`config.mk`:
```
export PLATFORM = asap7
export DESIGN_NAME = or1200_lite_top
export DESIGN_NICKNAME = d
export VERILOG_FILES = /design/src/rtl/or1200_lite_top.sv
export SDC_FILE = /design/constraint.sdc
export NUM_CORES = 2
export LEC_CHECK = 0
export BUFFER_PORTS_ARGS = -buffer_cell BUFx2_ASAP7_75t_R
export CAP_MARGIN = 10
export CORE_ASPECT_RATIO = 1.5
export CORE_MARGIN = 1.5
export CORE_UTILIZATION = 40
export CORNER = TC
export CTS_CLUSTER_DIAMETER = 10
export DETAILED_ROUTE_END_ITERATION = 6
export GPL_TIMING_DRIVEN = 0
export SKIP_CTS_REPAIR_TIMING = 1
export SLEW_MARGIN = 0
export SYNTH_ARGS = -nofsm -noshare
export SYNTH_HDL_FRONTEND = slang
export SYNTH_SLANG_ARGS = --single-unit
```
`constraint.sdc`:
```
# times in ps, capacitances in fF
create_clock -name clk_i -period 1215 [get_ports clk_i]
set_clock_uncertainty 20 [all_clocks]
set_input_delay 0 -clock clk_i [delete_from_list [all_inputs] [get_ports clk_i]]
set_output_delay 0 -clock clk_i [all_outputs]
set_load 1 [all_outputs]
```
`src/rtl/or1200_lite_top.sv`:
```
// rtl/or1200_lite_top.sv - reduced multicycle ORBIS32 core with the or1200_top pin-out
//
// Purpose: FETCH -> EXEC -> (MEM) -> FETCH non-pipelined CPU with an architectural
//          branch delay slot. It has separate Wishbone instruction and data masters.
//          The debug, PIC and power-management pins are stubbed.
// Ports:   clk_i/rst_i           sole clock, synchronous active-high reset
//          iwb_*                 instruction fetch master (read only)
//          dwb_*                 data master (loads/stores, big-endian lanes)
//          dbg_*, pm_*, pic_*    stubs; dbg_stall_i/pm_cpustall_i hold off fetches
module or1200_lite_top #(
    parameter logic [31:0] RESET_PC = 32'h0000_0100
) (
    input  logic        clk_i,
    input  logic        rst_i,
    input  logic        iwb_clk_i,
    input  logic        iwb_rst_i,
    input  logic        dwb_clk_i,
    input  logic        dwb_rst_i,
    input  logic [1:0]  clmode_i,
    input  logic [19:0] pic_ints_i,
    output logic        iwb_cyc_o,
    output logic        iwb_stb_o,
    output logic        iwb_we_o,
    output logic [3:0]  iwb_sel_o,
    output logic [31:0] iwb_adr_o,
    output logic [31:0] iwb_dat_o,
    output logic [2:0]  iwb_cti_o,
    output logic [1:0]  iwb_bte_o,
    input  logic [31:0] iwb_dat_i,
    input  logic        iwb_ack_i,
    input  logic        iwb_err_i,
    input  logic        iwb_rty_i,
    output logic        dwb_cyc_o,
    output logic        dwb_stb_o,
    output logic        dwb_we_o,
    output logic [3:0]  dwb_sel_o,
    output logic [31:0] dwb_adr_o,
    output logic [31:0] dwb_dat_o,
    output logic [2:0]  dwb_cti_o,
    output logic [1:0]  dwb_bte_o,
    input  logic [31:0] dwb_dat_i,
    input  logic        dwb_ack_i,
    input  logic        dwb_err_i,
    input  logic        dwb_rty_i,
    input  logic        dbg_stall_i,
    input  logic        dbg_ewt_i,
    input  logic        dbg_stb_i,
    input  logic        dbg_we_i,
    input  logic [31:0] dbg_adr_i,
    input  logic [31:0] dbg_dat_i,
    output logic [3:0]  dbg_lss_o,
    output logic [1:0]  dbg_is_o,
    output logic [10:0] dbg_wp_o,
    output logic        dbg_bp_o,
    output logic [31:0] dbg_dat_o,
    output logic        dbg_ack_o,
    input  logic        pm_cpustall_i,
    output logic [3:0]  pm_clksd_o,
    output logic        pm_dc_gate_o,
    output logic        pm_ic_gate_o,
    output logic        pm_dmmu_gate_o,
    output logic        pm_immu_gate_o,
    output logic        pm_tt_gate_o,
    output logic        pm_cpu_gate_o,
    output logic        pm_wakeup_o,
    output logic        pm_lvolt_o,
    output logic        sig_tick
);
    localparam logic [31:0] NOP_INSN = 32'h1500_0000;

    typedef enum logic [1:0] {S_FETCH, S_EXEC, S_MEM} state_t;
    state_t r_state, w_state_nxt;

    logic [31:0] r_pc, r_insn, r_target, r_ea, r_wdata;
    logic [31:0] r_gpr [32];
    logic        r_flag, r_in_slot, r_we;
    logic [3:0]  r_sel;
    logic [5:0]  r_ld_op;
    logic [4:0]  r_ld_rd;

    logic [5:0]  w_op;
    logic [4:0]  w_rd, w_ra_i, w_rb_i;
    logic [15:0] w_imm;
    logic [31:0] w_ra, w_rb, w_simm, w_zimm, w_sst_imm, w_boff, w_cmp_b;
    logic        w_stall, w_iwb_req, w_dwb_req;
    logic        w_unused;

    assign w_op      = r_insn[31:26];
    assign w_rd      = r_insn[25:21];
    assign w_ra_i    = r_insn[20:16];
    assign w_rb_i    = r_insn[15:11];
    assign w_imm     = r_insn[15:0];
    assign w_ra      = (w_ra_i == 5'd0) ? 32'h0 : r_gpr[w_ra_i];
    assign w_rb      = (w_rb_i == 5'd0) ? 32'h0 : r_gpr[w_rb_i];
    assign w_simm    = {{16{w_imm[15]}}, w_imm};
    assign w_zimm    = {16'h0, w_imm};
    assign w_sst_imm = {{16{r_insn[25]}}, r_insn[25:21], r_insn[10:0]};
    assign w_boff    = {{4{r_insn[25]}}, r_insn[25:0], 2'b00};
    assign w_cmp_b   = (w_op == 6'h39) ? w_rb : w_simm;
    assign w_stall   = dbg_stall_i | pm_cpustall_i;

    function automatic logic [31:0] f_shift(input logic [31:0] a, input logic [1:0] t,
                                            input logic [4:0] s);
        case (t)
            2'd0:    f_shift = a << s;
            2'd1:    f_shift = a >> s;
            2'd2:    f_shift = $signed(a) >>> s;
            default: f_shift = a;
        endcase
    endfunction

    // ---------------- EXEC decode ----------------
    logic        w_wr_en, w_flag_en, w_flag_val, w_taken, w_is_br, w_is_mem, w_mem_we;
    logic [4:0]  w_wr_rd;
    logic [31:0] w_wr_val, w_br_tgt, w_ea, w_ea_al, w_mem_wdata;
    logic [3:0]  w_mem_sel;

    always_comb begin
        w_wr_en = 1'b0; w_wr_rd = w_rd; w_wr_val = 32'h0;
        w_flag_en = 1'b0; w_flag_val = 1'b0;
        w_is_br = 1'b0; w_taken = 1'b0; w_br_tgt = r_pc + w_boff;
        w_is_mem = 1'b0; w_mem_we = 1'b0; w_mem_sel = 4'hF; w_mem_wdata = w_rb;
        w_ea = w_ra + w_simm; w_ea_al = w_ea;
        case (w_op)
            6'h27: begin w_wr_en = 1'b1; w_wr_val = w_ra + w_simm; end
            6'h2B: begin w_wr_en = 1'b1; w_wr_val = w_ra ^ w_simm; end
            6'h29: begin w_wr_en = 1'b1; w_wr_val = w_ra & w_zimm; end
            6'h2A: begin w_wr_en = 1'b1; w_wr_val = w_ra | w_zimm; end
            6'h06: begin w_wr_en = 1'b1; w_wr_val = {w_imm, 16'h0}; end
            6'h2E: begin w_wr_en = 1'b1; w_wr_val = f_shift(w_ra, r_insn[7:6], r_insn[4:0]); end
            6'h38: begin
                w_wr_en = 1'b1;
                case (r_insn[3:0])
                    4'h0:    w_wr_val = w_ra + w_rb;
                    4'h2:    w_wr_val = w_ra - w_rb;
                    4'h3:    w_wr_val = w_ra & w_rb;
                    4'h4:    w_wr_val = w_ra | w_rb;
                    4'h5:    w_wr_val = w_ra ^ w_rb;
                    4'h8:    w_wr_val = f_shift(w_ra, r_insn[7:6], w_rb[4:0]);
                    default: w_wr_en = 1'b0;
                endcase
            end
            6'h39, 6'h2F: begin
                w_flag_en = 1'b1;
                case (w_rd)
                    5'h00:   w_flag_val = (w_ra == w_cmp_b);
                    5'h01:   w_flag_val = (w_ra != w_cmp_b);
                    5'h02:   w_flag_val = (w_ra >  w_cmp_b);
                    5'h03:   w_flag_val = (w_ra >= w_cmp_b);
                    5'h04:   w_flag_val = (w_ra <  w_cmp_b);
                    5'h05:   w_flag_val = (w_ra <= w_cmp_b);
                    5'h0A:   w_flag_val = ($signed(w_ra) >  $signed(w_cmp_b));
                    5'h0B:   w_flag_val = ($signed(w_ra) >= $signed(w_cmp_b));
                    5'h0C:   w_flag_val = ($signed(w_ra) <  $signed(w_cmp_b));
                    5'h0D:   w_flag_val = ($signed(w_ra) <= $signed(w_cmp_b));
                    default: w_flag_en  = 1'b0;
                endcase
            end
            6'h00: begin w_is_br = 1'b1; w_taken = 1'b1; end
            6'h01: begin w_is_br = 1'b1; w_taken = 1'b1;
                         w_wr_en = 1'b1; w_wr_rd = 5'd9; w_wr_val = r_pc + 32'd8; end
            6'h04: begin w_is_br = 1'b1; w_taken = r_flag; end
            6'h03: begin w_is_br = 1'b1; w_taken = ~r_flag; end
            6'h11: begin w_is_br = 1'b1; w_taken = 1'b1; w_br_tgt = w_rb; end
            6'h12: begin w_is_br = 1'b1; w_taken = 1'b1; w_br_tgt = w_rb;
                         w_wr_en = 1'b1; w_wr_rd = 5'd9; w_wr_val = r_pc + 32'd8; end
            6'h21: begin w_is_mem = 1'b1; w_ea_al = {w_ea[31:2], 2'b00}; end
            6'h23, 6'h24: begin w_is_mem = 1'b1; w_mem_sel = 4'b1000 >> w_ea[1:0]; end
            6'h25, 6'h26: begin w_is_mem = 1'b1; w_ea_al = {w_ea[31:1], 1'b0};
                                w_mem_sel = w_ea[1] ? 4'h3 : 4'hC; end
            6'h35: begin w_is_mem = 1'b1; w_mem_we = 1'b1; w_ea = w_ra + w_sst_imm;
                         w_ea_al = {w_ea[31:2], 2'b00}; end
            6'h37: begin w_is_mem = 1'b1; w_mem_we = 1'b1; w_ea = w_ra + w_sst_imm;
                         w_ea_al = {w_ea[31:1], 1'b0}; w_mem_sel = w_ea[1] ? 4'h3 : 4'hC;
                         w_mem_wdata = {2{w_rb[15:0]}}; end
            6'h36: begin w_is_mem = 1'b1; w_mem_we = 1'b1; w_ea = w_ra + w_sst_imm;
                         w_ea_al = w_ea; w_mem_sel = 4'b1000 >> w_ea[1:0];
                         w_mem_wdata = {4{w_rb[7:0]}}; end
            default: ;
        endcase
        // A branch sitting in a delay slot behaves as l.nop (no redirect, no link).
        if (w_is_br && r_in_slot) begin
            w_taken = 1'b0;
            w_wr_en = 1'b0;
        end
    end

    // ---------------- load lane extraction (big-endian) ----------------
    logic [7:0]  w_byte;
    logic [15:0] w_half;
    logic [31:0] w_ld_val;
    always_comb begin
        case (r_ea[1:0])
            2'd0:    w_byte = dwb_dat_i[31:24];
            2'd1:    w_byte = dwb_dat_i[23:16];
            2'd2:    w_byte = dwb_dat_i[15:8];
            default: w_byte = dwb_dat_i[7:0];
        endcase
        w_half = r_ea[1] ? dwb_dat_i[15:0] : dwb_dat_i[31:16];
        case (r_ld_op)
            6'h23:   w_ld_val = {24'h0, w_byte};
            6'h24:   w_ld_val = {{24{w_byte[7]}}, w_byte};
            6'h25:   w_ld_val = {16'h0, w_half};
            6'h26:   w_ld_val = {{16{w_half[15]}}, w_half};
            default: w_ld_val = dwb_dat_i;
        endcase
    end

    // ---------------- state machine / bus requests ----------------
    always_comb begin
        w_state_nxt = r_state;
        w_iwb_req   = 1'b0;
        w_dwb_req   = 1'b0;
        case (r_state)
            S_FETCH: if (!w_stall) begin
                w_iwb_req = 1'b1;
                if (iwb_ack_i | iwb_err_i) w_state_nxt = S_EXEC;
            end
            S_EXEC:  w_state_nxt = w_is_mem ? S_MEM : S_FETCH;
            S_MEM: begin
                w_dwb_req = 1'b1;
                if (dwb_ack_i | dwb_err_i) w_state_nxt = S_FETCH;
            end
            default: w_state_nxt = S_FETCH;
        endcase
        if (rst_i) begin
            w_iwb_req = 1'b0;
            w_dwb_req = 1'b0;
        end
    end

    // ---------------- GPR write port ----------------
    logic        w_gpr_we;
    logic [4:0]  w_gpr_wa;
    logic [31:0] w_gpr_wd;
    always_comb begin
        w_gpr_we = 1'b0;
        w_gpr_wa = w_wr_rd;
        w_gpr_wd = w_wr_val;
        if (r_state == S_EXEC) begin
            w_gpr_we = w_wr_en;
        end else if (r_state == S_MEM && !r_we && (dwb_ack_i | dwb_err_i)) begin
            w_gpr_we = 1'b1;
            w_gpr_wa = r_ld_rd;
            w_gpr_wd = dwb_ack_i ? w_ld_val : 32'h0;
        end
        if (rst_i || w_gpr_wa == 5'd0) w_gpr_we = 1'b0;
    end

    always_ff @(posedge clk_i) begin
        if (w_gpr_we) r_gpr[w_gpr_wa] <= w_gpr_wd;
    end

    always_ff @(posedge clk_i) begin
        if (rst_i) begin
            r_state <= S_FETCH;  r_pc <= RESET_PC;  r_insn <= NOP_INSN;
            r_flag <= 1'b0;      r_in_slot <= 1'b0; r_target <= 32'h0;
            r_ea <= 32'h0;       r_wdata <= 32'h0;  r_sel <= 4'h0;
            r_we <= 1'b0;        r_ld_op <= 6'h0;   r_ld_rd <= 5'h0;
        end else begin
            r_state <= w_state_nxt;
            case (r_state)
                S_FETCH: if (w_iwb_req) begin
                    if (iwb_ack_i)      r_insn <= iwb_dat_i;
                    else if (iwb_err_i) r_insn <= NOP_INSN;
                end
                S_EXEC: begin
                    if (w_flag_en) r_flag <= w_flag_val;
                    if (r_in_slot) begin
                        r_pc      <= r_target;
                        r_in_slot <= 1'b0;
                    end else begin
                        r_pc <= r_pc + 32'd4;
                        if (w_taken) begin
                            r_in_slot <= 1'b1;
                            r_target  <= w_br_tgt;
                        end
                    end
                    r_ea    <= w_ea_al;
                    r_sel   <= w_mem_sel;
                    r_we    <= w_mem_we;
                    r_wdata <= w_mem_wdata;
                    r_ld_op <= w_op;
                    r_ld_rd <= w_rd;
                end
                default: ;
            endcase
        end
    end

    assign iwb_cyc_o = w_iwb_req;
    assign iwb_stb_o = w_iwb_req;
    assign iwb_adr_o = w_iwb_req ? r_pc : 32'h0;
    assign iwb_we_o  = 1'b0;
    assign iwb_sel_o = 4'hF;
    assign iwb_dat_o = 32'h0;
    assign iwb_cti_o = 3'h0;
    assign iwb_bte_o = 2'h0;

    assign dwb_cyc_o = w_dwb_req;
    assign dwb_stb_o = w_dwb_req;
    assign dwb_we_o  = w_dwb_req & r_we;
    assign dwb_adr_o = w_dwb_req ? r_ea : 32'h0;
    assign dwb_sel_o = w_dwb_req ? r_sel : 4'h0;
    assign dwb_dat_o = (w_dwb_req & r_we) ? r_wdata : 32'h0;
    assign dwb_cti_o = 3'h0;
    assign dwb_bte_o = 2'h0;

    assign dbg_lss_o = 4'h0;
    assign dbg_is_o  = 2'h0;
    assign dbg_wp_o  = 11'h0;
    assign dbg_bp_o  = 1'b0;
    assign dbg_dat_o = 32'h0;
    assign dbg_ack_o = dbg_stb_i;

    assign pm_clksd_o     = 4'h0;
    assign pm_dc_gate_o   = 1'b0;
    assign pm_ic_gate_o   = 1'b0;
    assign pm_dmmu_gate_o = 1'b0;
    assign pm_immu_gate_o = 1'b0;
    assign pm_tt_gate_o   = 1'b0;
    assign pm_cpu_gate_o  = 1'b0;
    assign pm_wakeup_o    = 1'b0;
    assign pm_lvolt_o     = 1'b0;
    assign sig_tick       = 1'b0;

    assign w_unused = ^{iwb_clk_i, iwb_rst_i, dwb_clk_i, dwb_rst_i, clmode_i, pic_ints_i,
                        iwb_rty_i, dwb_rty_i, dbg_ewt_i, dbg_we_i, dbg_adr_i, dbg_dat_i};
endmodule

```
### Yosys cells after proc, flatten, opt, wreduce, memory -nomap -nowiden

Memories as Yosys holds them, arrays and structs flattened. A register that Yosys moved wholly into a read port is not among the register bits.
Index checks and enable logic that the tools add are counted.

* add/subtract/negate cells: 7
* $lt $le $gt $ge: 8
* equality and inequality tests: 51
* shifts and indexed selects: 8
* multiplexer cells: 62
* bitwise gates (word level): 12
* reduce and logical (&&, ||, !) cells: 31

Operator list (count)
* two-way mux 32 bit: 13
* case mux 32 bit (8 select lines): 1
* case mux 32 bit (3 select lines): 2
* case mux 32 bit (6 select lines): 1
* case mux 32 bit (5 select lines): 1
* adder 32 bit: 4
* case mux 32 bit (4 select lines): 1
* equality test 6 bit, second input constant: 20
* >= comparator 32 bit: 2
* greater-than comparator 32 bit: 2
* <= comparator 32 bit: 2
* less-than comparator 32 bit: 2
* case mux 32 bit (2 select lines): 1
* left shift 32 x 5 -> 32 bit: 2
* >> shifter 32 x 5 -> 32 bit: 2
* >>> shifter 32 x 5 -> 32 bit: 2
* bitwise XOR 32 bit: 2
* two-way mux 5 bit: 7
* adder 32 x 3 -> 32 bit, second input constant: 1
* adder 32 x 4 -> 32 bit, second input constant: 1
* bitwise AND 32 x 16 -> 32 bit: 1
* bitwise AND 32 bit: 1
* equality test 32 bit: 1
* != test 32 bit: 1
* other kinds (48): 106

* register bits after elaboration: 180
* RAM bits: 1024
* input port bits: 167
* output and inout bits: 216
* logic and storage cells: 192
* memories kept: 1

Memory list
* r_gpr: depth 32, bits a word 32, rd ports 2, clocked after Yosys merged registers in 2, write ports 1, RTL line 75 `logic [31:0] r_gpr [32];`

### Longest topological paths before layout

* word-level depth: 10
* depth in mapped cells: 29
* depth with buffers taken out: 21

### Worst setup path before layout

No wires, ideal clock.

* path kind: register to register
* from: register with a tool-made name
* to: memory r_gpr[4][17]
* setup time: 5.7 ps
* arrival time: 894.7 ps
* required time: 1189.3 ps
* path slack: 294.6 ps
* stages on the path, launching flop included: 29
* buffers on the path: 7
* clock period less this slack: 920.4 ps
* path through: DFFHQNx1 > BUFx2 > BUFx2 > BUFx2 > BUFx2 > NAND2x1 > OA211x2 > OR3x1 > AND3x1 > OR3x1 > AND2x2 > BUFx2 > OR2x2 > BUFx2 > FAx1 > INVx1 > FAx1 > INVx1 > MAJx2 > OA211x2 > OA211x2 > OA211x2 > OA211x2 > OA211x2 > OR4x1 > AO221x1 > AO32x1 > BUFx2 > OA21x2

RTL lines (RTL line)
* end, declared: 75

==> flow_metrics.env <==
export IMPL_outcome="finished with violations"
export IMPL_violations="setup timing"
export IMPL_first_global_vias=111100
export IMPL_numCtsBuffers=69
export IMPL_power_density_nw_per_um2=1983
export IMPL_clk_pin_slew_ps=16
export IMPL_power_leakage_nw=1665
export IMPL_die_area_um2=3783
export IMPL_syn_inst=11700
export IMPL_synth_seq_cells=1182
export IMPL_endpoint_kind="flip-flop"
export IMPL_rsz0062_at_grt="no"
export IMPL_die_h_um=74.58
export IMPL_ys_types=49
export IMPL_vias=141100
export IMPL_cts_root_buffer="BUFx16f"
export IMPL_hp_start="rst_i"
export IMPL_ant_nets=0
export IMPL_tightest_slew_ps=258.7
export IMPL_synth_top_area_share=0.2522
export IMPL_ff2ff_setup_slack_ps=-7
export IMPL_synth_most_common_cell="NAND2x1"
export IMPL_holdPathEnd="r_ea[31]"
export IMPL_gp_congestion=0.8100
export IMPL_combinationalPowerShare=0.197
export IMPL_dp_cells=12640
export IMPL_die_w_um=50.72
export IMPL_finalCriticalPeriod_ps=1222
export IMPL_cp_start_kind="flip-flop"
export IMPL_grt_overflow_total=0
export IMPL_path_class="flip-flop to flip-flop"
export IMPL_maxSlewViolCount=0
export IMPL_fmax_ghz=0.8183
export IMPL_setup_slack_ps=-7.103
export IMPL_power_frac_seq=0.408
export IMPL_clk_latency_ps=123
export IMPL_antenna_cells=0
export IMPL_grt_use_total=0.2359
export IMPL_min_delay_path_depth=6
export IMPL_power_internal_mw=2.069
export IMPL_max_cap_violations=0
export IMPL_detail_route_iter0_violations=4657
export IMPL_hp_class="primary input to flip-flop"
export IMPL_via_per_inst=10.80
export IMPL_switching_share=0.2879
export IMPL_wire_per_inst_um=6.060
export IMPL_fin_nets=12530
export IMPL_p_sw_mw=0.8371
export IMPL_cts_htree_levels=3
export IMPL_clkPwrFrac=0.394
export IMPL_syn_area_um2=1366
export IMPL_dpl_worst_slack_ps=24.26
export IMPL_worstRegToRegCells=27
export IMPL_crit_required_ps=1300
export IMPL_start_util=0.4020
export IMPL_syn_avg_cell_area_um2=0.1168
export IMPL_synth_flop_cell="DFFHQNx1"
export IMPL_ys_seq_area_frac=0.2522
export IMPL_num_rows=264
export IMPL_crit_fanout=10
export IMPL_yosysTopAreaCell="DFFHQNx1"
export IMPL_fin_crit_sh=1.006
export IMPL_areaGrowthSynthToFinish_pct=7.314
export IMPL_drive_gt1_frac=0.4250
export IMPL_hold_violations=0
export IMPL_ios=383
export IMPL_portBuffers=176
export IMPL_tritoncts="built"
export IMPL_final_cells=13070
export IMPL_r2r_end="r_gpr[5][17]"
export IMPL_grt_max_degree=26
export IMPL_setup_tns_ps=-110.1
export IMPL_grt_pass1_wl_um=98010
export IMPL_ir_drop_v=0.001980
export IMPL_arrival_ps=1307
export IMPL_ys_warn_count=2
export IMPL_nFillCells=17170
export IMPL_drc_errors=0
export IMPL_place_hpwl_um=60900
export IMPL_core_area_um2=3399
export IMPL_drt_total_wl_um=79180
export IMPL_setup_violations=29
export IMPL_clockBufferDepth=3
export IMPL_drtPass1Iterations=6
export IMPL_clock_sinks=1182
export IMPL_slew_limit_headroom=0.1914
export IMPL_yosys_top_cells_area="DFFHQNx1 (25%), OA211x2 (10%), NAND2x1 (9.6%)"
export IMPL_async_flop_share=0
export IMPL_hold_slack_ps=1.371
export IMPL_synthTopCellsByCount="NAND2x1 (1506), BUFx2 (1239), OA211x2 (1201), DFFHQNx1 (1182), AO21x1 (942)"
[cell families (layout without fill, tap and decap cells)]
logic type	after synthesis	in the layout	synth area share
other	2	110	0.00006402
AOI/OAI and AO/OA	4156	4156	0.3540
and+or+nand+nor	4020	4020	0.2618
DFF	1182	1182	0.2522
adders and majority gates	70	70	0.006989
buffers and inverters	1999	2600	0.09346
xor gates and xnor gates	268	268	0.03148
[cell usage in the layout (no fill, tap or decap), types with 17 or more instances in the layout]
master and n:
AO221x1 253, NAND3x1 24, AO31x2 55, AOI21x1 367
OA31x2 68, XNOR2x2 194, NOR3x1 23, OA21x2 692
AND4x1 43, BUFx3 75, AND2x2 718, AOI211x1 104
MAJx2 65, AO21x1 942, NOR2x1 456, NAND2x1 1506
BUFx24 70, AO22x1 18, DFFHQNx1 1182, OA222x2 17
OAI22x1 44, OAI21x1 142, OA22x2 24, BUFx2 1722
OR3x1 608, TIELOx1 106, AO32x1 138, AO222x2 17
XOR2x2 72, OR4x1 49, OR2x2 181, AOI22x1 19
AND3x1 380, OA211x2 1201, INVx1 678, OR5x1 17
[worst max-delay path by stage]
stage | start | endpoint | slack (ps) | cells past startpoint
6_report | flip-flop | r_gpr[5][17] | -7 | 27
5_1_grt | flip-flop | r_gpr[20][17] | 3 | 27
3_5_place_dp | flip-flop | r_gpr[4][17] | 24 | 28
4_1_cts | flip-flop | r_gpr[26][17] | 4 | 28
2_1_floorplan | flip-flop | r_gpr[4][17] | 295 | 28
3_3_place_gp | flip-flop | r_gpr[4][17] | 14 | 28
[registers in the layout, indices dropped and copies added, names as in the netlist, named ones only]
| name | cells |
|---|---|
| r_target | 32 |
| r_state | 2 |
| r_wdata | 32 |
| r_ld_op | 6 |
| r_sel | 4 |
| r_gpr | 992 |
| r_ea | 32 |
| r_we | 1 |
| r_pc | 32 |
| r_ld_rd | 5 |
| r_flag | 1 |
| r_insn | 32 |
| r_in_slot | 1 |
[power by group through the flow]
stage               sequential (mW)  clock, mW  combinational [mW]
floorplan                      1.23          0               0.415
global placement               1.23          0               0.533
detailed placement             1.23          0               0.535
CTS                            1.19       1.12               0.536
global route                   1.19       1.16               0.570
finish                         1.19       1.15               0.574
[per-stage QoR]
stage / power [mW] / utilization / cell area [um^2]
6_report: 2.908 / 0.4314 / 1466
3_5_place_dp: 1.764 / 0.4129 / 1403
5_1_grt: 2.913 / 0.4314 / 1466
2_1_floorplan: 1.642 / - / 1371
4_1_cts: 2.850 / 0.4249 / 1444
3_3_place_gp: 1.761 / 0.4129 / 1403
[worst max-delay path, stage by stage (launching register included)]
cell      delay, ps
DFFHQNx1         66
BUFx2            42
BUFx2            56
BUFx2            62
BUFx2            62
OA211x2          62
OR3x1            30
AND3x1           18
OR3x1            41
AND2x2           48
BUFx2            56
OR2x2            33
BUFx2            23
FAx1             24
INVx1            27
FAx1             26
INVx1            23
MAJx2            33
OA211x2          32
OA211x2          38
OA211x2          40
OA211x2          41
OA211x2          35
OR4x1            49
AO221x1          33
AO32x1           63
BUFx2            54
OA21x2           32
[cell type report]
class	count	area (um^2)	area share
multi-input combinational	8514	893.9	0.6096
sequential	1182	344.7	0.2351
buffer	1321	98.08	0.06689
timing repair buffer	478	34.85	0.02376
clock buffer	95	34.04	0.02322
inverter	678	29.66	0.02022
tap	661	19.27	0.01314
clock inverter	28	7.013	0.004783
tie	110	4.811	0.003281
[routing by layer]
layer / wire length [um] / GRT usage / up-vias
M1: - / - / 42390
M2: 18600 / 0.3863 / 74710
M3: 36140 / 0.4725 / 18700
M4: 12230 / 0.09719 / 4905
M5: 11200 / 0.1940 / 310
M6: 256 / 0.001200 / 112
M7: 767 / 0.01902 / -
(Power assumes the default switching activity.)
